## config.mk

```make
export PLATFORM = ihp-sg13g2
export DESIGN_NAME = vend_dispense_sequencer
export DESIGN_NICKNAME = d
export VERILOG_FILES = /design/src/rtl/vend_pkg.sv /design/src/rtl/vend_timeout_timer.sv /design/src/rtl/vend_dispense_sequencer.sv
export SDC_FILE = /design/constraint.sdc
export NUM_CORES = 1
export LEC_CHECK = 0
export ABC_AREA = 1
export BUFFER_PORTS_ARGS = -buffer_cell sg13g2_buf_2
export CAP_MARGIN = 20
export CORE_AREA = 18 18 122 125
export CTS_CLUSTER_DIAMETER = 80
export DETAILED_ROUTE_END_ITERATION = 8
export DIE_AREA = 0 0 140 143
export SYNTH_ARGS = -nofsm -noshare
export SYNTH_HDL_FRONTEND = slang
export SYNTH_SLANG_ARGS = --single-unit
```

## constraint.sdc

```tcl
create_clock -name clk -period 1.2 [get_ports clk]
set_input_delay 0.12 -clock clk [delete_from_list [all_inputs] [get_ports clk]]
set_output_delay 0.12 -clock clk [all_outputs]
set_load 0.02 [all_outputs]
```

## src/rtl/vend_pkg.sv

```systemverilog
// Shared types and constants for the newspaper vending sequencer and the vending FSM.
package vend_pkg;

  typedef enum logic [1:0] {
    IDLE     = 2'd0,
    DISPENSE = 2'd1,
    CHANGE   = 2'd2,
    FAULT    = 2'd3
  } state_t;

  // Coin codes exchanged with the vending FSM.
  typedef enum logic [1:0] {
    COIN_NONE = 2'b00,
    COIN_5    = 2'b01,
    COIN_10   = 2'b10
  } coin_t;

  localparam int PRICE       = 15;
  localparam int CHANGE_UNIT = 5;

endpackage

```

## src/rtl/vend_timeout_timer.sv

```systemverilog
// Drive watchdog: counts cycles while enabled; expired flags the last allowed cycle without a done.
module vend_timeout_timer #(
  parameter int TIMEOUT_CYC = 1000
) (
  input  logic clk,
  input  logic reset,
  input  logic clear,
  input  logic enable,
  output logic expired
);

  localparam int               CNT_W = $clog2(TIMEOUT_CYC + 1);
  localparam logic [CNT_W-1:0] LAST  = CNT_W'(TIMEOUT_CYC - 1);

  logic [CNT_W-1:0] cnt_reg;

  always_ff @(posedge clk or negedge reset) begin
    if (!reset) begin
      cnt_reg <= '0;
    end else if (clear) begin
      cnt_reg <= '0;
    end else if (enable && (cnt_reg != LAST)) begin
      cnt_reg <= cnt_reg + CNT_W'(1);
    end
  end

  assign expired = enable && (cnt_reg == LAST);

endmodule

```

## src/rtl/vend_dispense_sequencer.sv

```systemverilog
// Queues paper/change requests and runs motor then hopper with done handshakes, timeouts and stock tracking.
// Optional audit counter on vend_total is built when VEND_AUDIT_EN is defined.
module vend_dispense_sequencer
  import vend_pkg::*;
#(
  parameter int STOCK_INIT  = 50,
  parameter int STOCK_W     = 8,
  parameter int PEND_MAX    = 3,
  parameter int TIMEOUT_CYC = 1000
) (
  input  logic               clk,
  input  logic               reset,
  input  logic               vend_req,
  input  logic               change_req,
  output logic               motor_on,
  input  logic               motor_done,
  output logic               hopper_on,
  input  logic               hopper_done,
  input  logic               refill,
  input  logic               fault_clr,
  output logic [STOCK_W-1:0] stock_cnt,
  output logic               coin_inhibit,
  output logic               busy,
  output logic               fault,
  output logic               drop_err,
  output logic [15:0]        vend_total
);

  localparam int                 PEND_W     = $clog2(PEND_MAX + 1);
  localparam logic [PEND_W-1:0]  PEND_FULL  = PEND_W'(PEND_MAX);
  localparam logic [STOCK_W-1:0] STOCK_LOAD = STOCK_W'(STOCK_INIT);

  state_t             state_reg, state_next;
  logic [PEND_W-1:0]  pend_reg, pend_next;
  logic [PEND_W-1:0]  chg_reg, chg_next;
  logic [STOCK_W-1:0] stock_reg, stock_next, stock_eff;
  logic               motor_on_reg, hopper_on_reg, fault_reg;
  logic               coin_inhibit_reg, busy_reg, drop_err_reg;
  logic               coin_inhibit_next, busy_next, drop_next;
  logic               refill_ok, vend_acc, chg_acc, vend_done, chg_done;
  logic               tmr_clear, tmr_enable, tmr_expired;

  vend_timeout_timer #(
    .TIMEOUT_CYC(TIMEOUT_CYC)
  ) u_timer (
    .clk    (clk),
    .reset  (reset),
    .clear  (tmr_clear),
    .enable (tmr_enable),
    .expired(tmr_expired)
  );

  // Any state change restarts the watchdog, so each drive phase gets a full window.
  assign tmr_clear  = (state_next != state_reg);
  assign tmr_enable = (state_reg == DISPENSE) || (state_reg == CHANGE);

  always_comb begin
    refill_ok = refill && ((state_reg == IDLE) || (state_reg == FAULT));
    stock_eff = refill_ok ? STOCK_LOAD : stock_reg;
    vend_acc  = vend_req && (pend_reg < PEND_FULL) && (STOCK_W'(pend_reg) < stock_eff);
    chg_acc   = change_req && (chg_reg < PEND_FULL);
    vend_done = (state_reg == DISPENSE) && motor_done;
    chg_done  = (state_reg == CHANGE) && hopper_done;

    pend_next = pend_reg;
    if (vend_acc && !vend_done) begin
      pend_next = pend_reg + PEND_W'(1);
    end else if (!vend_acc && vend_done) begin
      pend_next = pend_reg - PEND_W'(1);
    end

    chg_next = chg_reg;
    if (chg_acc && !chg_done) begin
      chg_next = chg_reg + PEND_W'(1);
    end else if (!chg_acc && chg_done) begin
      chg_next = chg_reg - PEND_W'(1);
    end

    stock_next = stock_eff;
    if (vend_done && (stock_reg != '0)) begin
      stock_next = stock_reg - STOCK_W'(1);
    end
  end

  // Paper always goes before change; a done on the same cycle as expiry still completes.
  always_comb begin
    state_next = state_reg;
    case (state_reg)
      IDLE: begin
        if (pend_reg != '0) begin
          state_next = DISPENSE;
        end else if (chg_reg != '0) begin
          state_next = CHANGE;
        end
      end
      DISPENSE: begin
        if (motor_done) begin
          state_next = (chg_reg != '0) ? CHANGE : IDLE;
        end else if (tmr_expired) begin
          state_next = FAULT;
        end
      end
      CHANGE: begin
        if (hopper_done) begin
          state_next = IDLE;
        end else if (tmr_expired) begin
          state_next = FAULT;
        end
      end
      FAULT: begin
        if (fault_clr) begin
          state_next = IDLE;
        end
      end
      default: state_next = IDLE;
    endcase

    drop_next         = (vend_req && !vend_acc) || (change_req && !chg_acc);
    coin_inhibit_next = (state_next == FAULT) || (pend_next == PEND_FULL) ||
                        (chg_next == PEND_FULL) || (STOCK_W'(pend_next) >= stock_next);
    busy_next         = (state_next != IDLE) || (pend_next != '0) || (chg_next != '0);
  end

  always_ff @(posedge clk or negedge reset) begin
    if (!reset) begin
      state_reg        <= IDLE;
      pend_reg         <= '0;
      chg_reg          <= '0;
      stock_reg        <= STOCK_LOAD;
      motor_on_reg     <= 1'b0;
      hopper_on_reg    <= 1'b0;
      fault_reg        <= 1'b0;
      coin_inhibit_reg <= 1'b0;
      busy_reg         <= 1'b0;
      drop_err_reg     <= 1'b0;
    end else begin
      state_reg        <= state_next;
      pend_reg         <= pend_next;
      chg_reg          <= chg_next;
      stock_reg        <= stock_next;
      motor_on_reg     <= (state_next == DISPENSE);
      hopper_on_reg    <= (state_next == CHANGE);
      fault_reg        <= (state_next == FAULT);
      coin_inhibit_reg <= coin_inhibit_next;
      busy_reg         <= busy_next;
      drop_err_reg     <= drop_next;
    end
  end

  assign motor_on     = motor_on_reg;
  assign hopper_on    = hopper_on_reg;
  assign fault        = fault_reg;
  assign coin_inhibit = coin_inhibit_reg;
  assign busy         = busy_reg;
  assign drop_err     = drop_err_reg;
  assign stock_cnt    = stock_reg;

`ifdef VEND_AUDIT_EN
  logic [15:0] vend_total_reg;

  always_ff @(posedge clk or negedge reset) begin
    if (!reset) begin
      vend_total_reg <= 16'h0000;
    end else if (vend_done && (vend_total_reg != 16'hFFFF)) begin
      vend_total_reg <= vend_total_reg + 16'h0001;
    end
  end

  assign vend_total = vend_total_reg;
`else
  assign vend_total = 16'h0000;
`endif

endmodule

```

==> impl_summary.md, run 1 <==
Clock tree
The later pin in the worst-skew pair is clocked with a latency of 0.22 ns. Clock-pin slew was measured on the worst setup and hold paths at ~0.040 ns. The cell sitting at the root of the clock tree is a sg13g2_buf_4. Clock tree synthesis inserted a total of 9 buffers. The number of sinks driven by the clock tree is 30.

The H-tree was split into 3 levels. The clock passes through at most 2 buffers. Hold repair after CTS inserted 0 buffers. The clock tree from TritonCTS is built.

Run status
The flow ran to the end, but the final reports show violations. The checks that failed: setup timing.

Synthesis
In the post-synthesis netlist, the biggest area contributors are sg13g2_dfrbpq_1, sg13g2_nand2_1, sg13g2_nor2_1, sg13g2_nor3_1, sg13g2_inv_1. The cell with the most instances after synthesis is sg13g2_nand2_1. The sequential element share of the synthesized area is 0.471. After synthesis the cells add up to 3120 sq um. For this run, the number of Yosys warnings is 1. The dominant register cell in the synthesized netlist is sg13g2_dfrbpq_1. Ranked by instance count, the synthesized netlist is headed by sg13g2_nand2_1, sg13g2_nor2_1, sg13g2_dfrbpq_1, sg13g2_inv_1.

In this run the mean area of a mapped cell was 13.3 sq um. The count of different cell masters after synthesis is 26. In this run, synthesis produced a sequential element count of 30. After technology mapping, the gate count stands at 234. Summed over all instances, the cell type with the most area after synthesis is sg13g2_dfrbpq_1. The share of synthesized area in the top cell type comes to 0.471.

Placement
After detailed placement, the design holds a cell count of between 300 and 400. Routability-driven placement finished with a final weighted congestion of 0.496. The detailed-placement wirelength estimate is roughly 5000 um. The count of port buffers added during placement is 21.

Detailed routing
In the routed design, unresolved DRC markers number 0. For this block, the routed nets add up to 6570 um of wire. Dividing the detail-routed via count by the number of cells gives 5.05. The total length of routed Metal4 wires is 147 um. After detailed routing, the average wire length per cell comes to 19.0 um. The detail route stage leaves a number of antenna-violating nets equal to 0. The first-pass iteration count of the detailed router is 4. The DRC violation total after the first TritonRoute iteration is 138. The detailed router placed 1,742 vias in this run.

The detailed router put a total of approximately 3800 um of wire on Metal2. The highest routed metal layer is Metal4. Summed over all nets, wire length on Metal3 after detailed routing comes to 2640 um.

Timing
The shortest period the worst path allows is 1.30 ns. On the final layout, the worst hold slack is 0.0759 ns. The max-fanout violation count is 0. Setup total negative slack on the finished layout was measured at -0.224 ns. The pin slew with the least headroom to its limit is 0.239 ns. In this run the tightest slew margin relative to its limit is 0.905. The final critical-path setup slack is -0.0965 ns. The total count of hold-check failures in the final report is 0.

Setup violations remaining at the end of the flow were counted as 4. The maximum clock frequency is 771 MHz. The ratio of final minimum period to clock period is 1.08. Setup repair after global routing could not meet its margin everywhere.

The number of pins exceeding their max-slew limit in the final report is 0. The worst clock skew is around 0.0061 ns.

Worst setup path
The sort of element at the end of the critical path is a register. The startpoint identified for the worst register-to-register timing path is stock_cnt[5]$_DFF_PN1_. The worst setup path is of the register to register kind. The required time of the critical path is roughly 1.3 ns. The maximum fanout along the worst path is 3. The worst path arrival time is approximately 1.4 ns. The start point of the critical path is stock_cnt[5]$_DFF_PN1_. STA classifies the critical path startpoint as a register.

GRT
Global routing finished with a remaining overflow of 0. The number of global-route vias before repair is approximately 1,800. The initial antenna violation count was 0. In the global route stage, overall resource usage came out at 0.0470. Entering global routing, the biggest net connects 9 pins. The first global-routing pass estimated 10,400 um of wire.

Cells and area
In the final layout, the share of cells above drive strength 1 is 0.258. The footprint of the multi-input gates is approximately 1400 sq um. The number of antenna diodes in the final layout is 0. From synthesis to final layout, the design area changed by 33.5%. The total of fill cells in the finished design is 711. The number of standard cells in the final layout excluding fillers is 345. The final layout contains between 300 and 400 nets. The flip-flop and latch area is about 1500 sq um.

The number of flip-flops under the largest register name is 10.

Floorplan
In this run the core area contains 28 standard-cell rows. From bottom edge to top edge, the die measures 143 um. The region available for standard cell placement spans roughly 11,000 sq um. The flow inserted 0 tap cells. The top-level port count is 38. The floorplan die area is 20,000 sq um. The initial cell density of the core is 0.285. From left edge to right edge, the die measures about 140 um.

Worst hold path
The startpoint of the most critical hold path is vend_req. The path class of the tightest hold or removal check is input pin to register.

Pwr
The overall power consumption is around 4.1 mW. Of the total power, the share spent switching nets is 0.333. The share of power burned in the clock network is 0.130.

The switching power total is approximately 1.4 mW. The sequential cell fraction of total power is 0.443. The peak ir drop on the vdd network is approximately 8.0 mV.

The share of total power dissipated in combinational logic is 0.427. The internal power component is 2.74 mW. Power spread over the standard cell area amounts to 987 nW/um^2.

For this design the static power due to leakage is 443 nW.

Flow run
The tool flagged a number of max-cap violations equal to 0.
-- path summary, 6_finish.rpt --
| kind | endpoint | slack [ns] | cells past startpoint |
|---|---|---|---|
| setup / recovery | busy$_DFF_PN0_ | -0.1 | 13 |
| hold / removal | drop_err$_DFF_PN0_ | 0.08 | 3 |
| setup reg to reg | busy$_DFF_PN0_ | -0.1 | 13 |
| hold reg to reg | u_timer.cnt_reg[8]$_DFFE_PN0P_ | 0.31 | 2 |
| max in group asynchronous | stock_cnt[6]$_DFF_PN0_ | 0.82 | 2 |
| min in group asynchronous | u_timer.cnt_reg[6]$_DFFE_PN0P_ | 0.31 | 2 |
-- per-stage QoR --
stage | worst slack, ns | cell area, sq um | utilization
after detailed placement | -0.109 | 3670 | 0.335
after CTS | -0.0719 | 4010 | 0.366
after floorplan | 0.0601 | 3230 | -
after global placement | -0.0613 | 3670 | 0.335
final | -0.0965 | 4170 | 0.380
after global routing | -0.174 | 4170 | 0.380
-- final cells by class --
class,count,share of cell area
repair buffers,101,0.191
clock inverters,2,0.00261
multi-input cells,155,0.346
tie cells,16,0.0279
clock buffers,9,0.0313
inverters,32,0.0461
flip-flops and latches,30,0.355
-- critical path, stage by stage (launching register included) --
cell and delay [ns]:
sg13g2_dfrbpq_2 0.19, sg13g2_nand2_2 0.06, sg13g2_nor2_2 0.09, sg13g2_nand3_1 0.13
sg13g2_nor2_2 0.08, sg13g2_nand2_2 0.07, sg13g2_buf_1 0.09, sg13g2_nand3_1 0.06
sg13g2_nand2_1 0.07, sg13g2_nand2_1 0.05, sg13g2_nand2_2 0.07, sg13g2_buf_1 0.10
sg13g2_nor2_2 0.06, sg13g2_nand3_1 0.07
-- repair_timing --
item | 4_1_cts | 5_1_grt
hold endpoints to repair | 0 | 0
pin swaps | 10 | 15
setup endpoints to repair | 12 | 16
setup buffers | 23 | 13
gates resized for setup | 10 | 22
-- metal layers --
layer | global-route usage | up-vias
Metal2 | 0.125 | 761
Metal4 | 0 | 0
Metal5 | 0 | -
Metal3 | 0.0707 | 29
Metal1 | - | 952
-- power groups by stage --
stage | combinational, mW | sequential (mW) | clock, mW
after floorplan | 0.812 | 1.90 | 0
after global placement | 1.48 | 1.82 | 0
after detailed placement | 1.51 | 1.82 | 0
after CTS | 1.62 | 1.81 | 0.543
after global routing | 1.97 | 1.84 | 0.590
final | 1.76 | 1.82 | 0.535
-- cell families (layout without fill, tap and decap cells) --
group / count (synthesis) / after routing / share of synthesized area
AND/OR/NAND/NOR: 133 / 133 / 0.359
buffers and inverters: 48 / 144 / 0.0976
flip-flops: 30 / 30 / 0.471
AO/OA/AOI/OAI: 19 / 19 / 0.0569
XOR/XNOR: 3 / 3 / 0.0139
other: 1 / 16 / 0.00232
-- cells in the final DEF, fill, tap and decap left out --
cell,netlist,routed
sg13g2_a21oi_1,9,8
sg13g2_a21oi_2,1,2
sg13g2_and2_1,2,2
sg13g2_and3_1,1,1
sg13g2_buf_1,16,72
sg13g2_buf_2,0,27
sg13g2_buf_4,0,11
sg13g2_dfrbpq_1,30,25
sg13g2_dfrbpq_2,0,5
sg13g2_inv_1,26,26
sg13g2_inv_2,5,7
sg13g2_inv_4,1,1
sg13g2_nand2_1,42,35
sg13g2_nand2_2,10,17
sg13g2_nand2b_1,2,2
sg13g2_nand3_1,11,11
sg13g2_nand4_1,2,2
sg13g2_nor2_1,32,25
sg13g2_nor2_2,2,9
sg13g2_nor2b_1,7,5
sg13g2_nor2b_2,2,4
sg13g2_nor3_1,16,12
sg13g2_nor3_2,1,5
sg13g2_nor4_1,2,1
sg13g2_nor4_2,0,1
sg13g2_o21ai_1,9,9
sg13g2_or2_1,1,1
sg13g2_tielo,1,16
sg13g2_xnor2_1,2,2
sg13g2_xor2_1,1,1
Note: power is estimated with default switching activity, not from simulation.
==> run 2: changes to the inputs <==
- clock period: 1.2 -> 1.23 ns (I/O delays scaled with it)
==> run 2 against run 1 <==
  * The run still ends with setup timing unresolved
  * Non-clock buffer count down 20
  * Die area unchanged
  * Clock-buffer cell count unchanged
  * Sequential share of layout area up 1.2 points
  * Combinational power down 3%
  * Flip-flop and latch count unchanged
  * Critical path depth up 1
==> impl_summary.md, run 2 (synthesis results as in run 1) <==
Run status
The flow ran to the end, but the final reports show violations. The checks that failed: setup timing.

GRT
The initial antenna violation count was 0 (unchanged). The Metal2 demand-to-capacity share in global routing was 0.111 (-0.0140). The Metal4 track demand over resource in global routing was 0.00193 (+0.00193).

The maximum number of pins on one net before global-route repair is 9 (unchanged). The Metal3 usage in global routing is 0.0668 (-0.00388). The aggregate global-route resource usage is 0.0433 (-0.00368). The number of global-route vias before repair is 1,652 (-7.3%). The first-pass GRT wire length is 9420 um (-9.4%).

The total congestion overflow after global routing is 0 (unchanged). The highest-utilization routing layer at the global route stage is Metal2.

Detailed routing
The DRC violation total after the first TritonRoute iteration is 95 (-31%). The first-pass iteration count of the detailed router is 4 (unchanged). The count of antenna-violating nets left after detailed routing is 0 (unchanged). The total wire length after detailed routing was 6250 um (-4.9%). The number of vias per cell after detailed routing came to 5.15 (+2.0%).

The total via count in the routed design is 1,674 (-3.9%). The number of DRC violations after detailed routing came to 0 (unchanged). The routed length per instance came to 19.2 um (+0.92%).

Placement
The instance area at placement is 3630 sq um (-1.1%). The placer's final routability congestion estimate is 0.498 (+0.42%). The detailed-placement wirelength estimate came to 4750 um (-2.9%). The count of port buffers added during placement was 21 (unchanged).

Timing
The pin slew with the least headroom to its limit was 0.236 ns (-0.00350 ns). The max-fanout violation count is 0 (unchanged). The worst clock skew is 0.00440 ns (-0.00167 ns). The maximum clock frequency is 785 MHz (+1.8%). The headroom to the max-slew limit was 0.906 (+0.00140).

The number of pins exceeding their max-slew limit in the final report came to 0 (unchanged). The ratio of final minimum period to clock period is 1.04 (-0.0448). The summed negative setup slack over all endpoints is -0.0788 ns (+0.145 ns).

Setup repair after global routing could not meet its margin everywhere. The final critical-path setup slack is -0.0438 ns (+0.0527 ns). The final-report setup violation count is 2 (-2). The total count of hold-check failures in the final report is 0 (unchanged). The shortest period the worst path allows is 1.27 ns (-0.0227 ns).

Clock tree
CTS placed an instance of sg13g2_buf_4 at the clock tree root. The number of sinks driven by the clock tree is 30 (unchanged). The later-pin clock latency in the skew report is 0.22 ns (about the same). The number of buffers on the longest clock path came to 2 (unchanged).

The clock transition at the register clock pins on the worst setup and hold paths after CTS is 0.04 ns (about the same). TritonCTS built the clock tree. The clock buffer count from CTS is 9 (unchanged). The post-cts hold buffer count came to 0 (unchanged). The H-tree depth reported by CTS came to 3 (unchanged).

Worst setup path
Walking the worst path, the cells encountered are nand2_2, nor2_2, nand3_1, nor2_2, nand2_2, nand2_2, nand2_2, nand2_2, nand3_1, buf_4, nand2_2, nand2_2, nand2_1, nand2_1. On the critical path the largest part of the delay comes from simple AND/OR/NAND/NOR gates. The setup slack of the worst register-to-register path is -0.04 ns (+0.05 ns). The sort of element at the end of the critical path is a register. The maximum fanout along the worst path is 4 (+1). The most frequent cell on the critical path is sg13g2_nand2_2. The worst stage delay on the critical path came to 0.19 ns (about the same). The library cell contributing the largest single delay on the critical path is sg13g2_dfrbpq_2. The number of cells on the worst reg-to-reg path is 14 (+1). The critical path class is register to register. The buffer and inverter count on the worst path is 1 (-1). The startpoint identified for the worst register-to-register timing path is stock_cnt[5]$_DFF_PN1_. The endpoint identified for the worst register-to-register timing path is coin_inhibit$_DFF_PN0_.

The launching element type of the critical path is a register. The required time of the critical path came to 1.34 ns (+0.04 ns). The worst path arrival time is 1.38 ns (-0.02 ns).

Cells and area
The final core utilization is 0.368 (-0.0119). In the layout the commonest cells are sg13g2_buf_1, sg13g2_nand2_1, sg13g2_nor2_1. Compared with the post-synthesis result, the final layout area differs by 29.3%. The final design area excluding fillers is 4040 sq um (-3.1%). The fraction of final layout cells with drive strength greater than 1 was 0.271 (+0.0128).

The post-layout net count is 333 (-5.7%). Leaving out fill and tap cells, the most frequent cell in the layout is sg13g2_buf_1. The antenna diode count came to 0 (unchanged). The number of flip-flops under the largest register name is 10 (unchanged).

Floorplan
The count of standard-cell rows is 28 (unchanged). The chip height is 143 um (unchanged). The floorplan die area is 20,000 sq um (unchanged). The standard cell core area is 11,000 sq um (unchanged). The die outline width is 140 um (unchanged). The initial cell density of the core came to 0.285 (unchanged). The top-level port count came to 38 (unchanged).

The number of tap instances came to 0 (unchanged).

Pwr
The overall power consumption is 4.00 mW (-2.8%). The power density normalized to cell area is 991 nW/um^2 (+0.39%). The leakage power is 442 nW (-0.16%). The peak ir drop on the vdd network is 6.70 mV (-16%).

Worst hold path
The number of cells on the worst hold path is 3 (unchanged). The startpoint of the most critical hold path is vend_req. The kind of path behind the tightest hold check is input pin to register. For hold timing, the worst endpoint is drop_err$_DFF_PN0_.

Flow run
The max-capacitance violation count is 0 (unchanged).
==> run 2: cell count changes in the layout (fill, tap and decap cells not counted), sizes merged <==
cell / delta
buf: -20
==> run 2: power breakdown <==
group	internal, mW	total [mW]	switching (mW)
clock network	0.272	0.510	0.238
registers	1.68	1.79	0.110
logic	0.721	1.70	0.982
total	2.67	4.00	1.33
==> run 2: final cells by class <==
type	instances	area, sq um
Sequential cell	30	1480
Tie cell	16	116
Clock inverter	2	10.9
Timing Repair Buffer	81	659
Multi-Input combinational cell	155	1450
Fill cell	749	6930
Inverter	32	191
Clock buffer	9	131
==> run 2: worst reg2reg max path, delay by kind of cell (launching register included) <==
family | cells | stage delay (ns)
AND/OR/NAND/NOR | 13 | 0.85
buffers and inverters | 1 | 0.11
flip-flops | 1 | 0.19
==> run 2: per-stage QoR <==
| stage | setup slack (ns) | std cells | hold slack, ns |
|---|---|---|---|
| detailed placement | -0.100 | 297 | 0.306 |
| CTS | -0.0354 | 319 | 0.0651 |
| global route | -0.133 | 325 | 0.0558 |
| global placement | -0.0723 | 297 | 0.302 |
| finish | -0.0438 | 325 | 0.0719 |
| floorplan | 0.0901 | 249 | 0.220 |
==> run 2: worst max path at each step <==
stage                                       from                      to  slack, ns  cells past startpoint
after global placement    state_reg[1]$_DFF_PN0_  coin_inhibit$_DFF_PN0_      -0.07                     12
after CTS                 state_reg[1]$_DFF_PN0_  coin_inhibit$_DFF_PN0_      -0.04                     12
final                     stock_cnt[5]$_DFF_PN1_  coin_inhibit$_DFF_PN0_      -0.04                     14
after global routing      stock_cnt[5]$_DFF_PN1_  coin_inhibit$_DFF_PN0_      -0.13                     14
after floorplan           state_reg[0]$_DFF_PN0_  coin_inhibit$_DFF_PN0_       0.09                     12
after detailed placement  state_reg[1]$_DFF_PN0_  coin_inhibit$_DFF_PN0_       -0.1                     12
==> run 2: what timing repair did <==
action | CTS | global route
resized for setup | 3 | 29
pin swaps | 6 | 13
setup endpoints to repair | 5 | 15
gates cloned | 0 | 0
setup buffers | 11 | 8
==> run 2: layer usage <==
metal,share of wire,wire length (um)
Metal2,0.56,3520
Metal3,0.40,2530
Metal4,0.032,199
Metal5,0,0
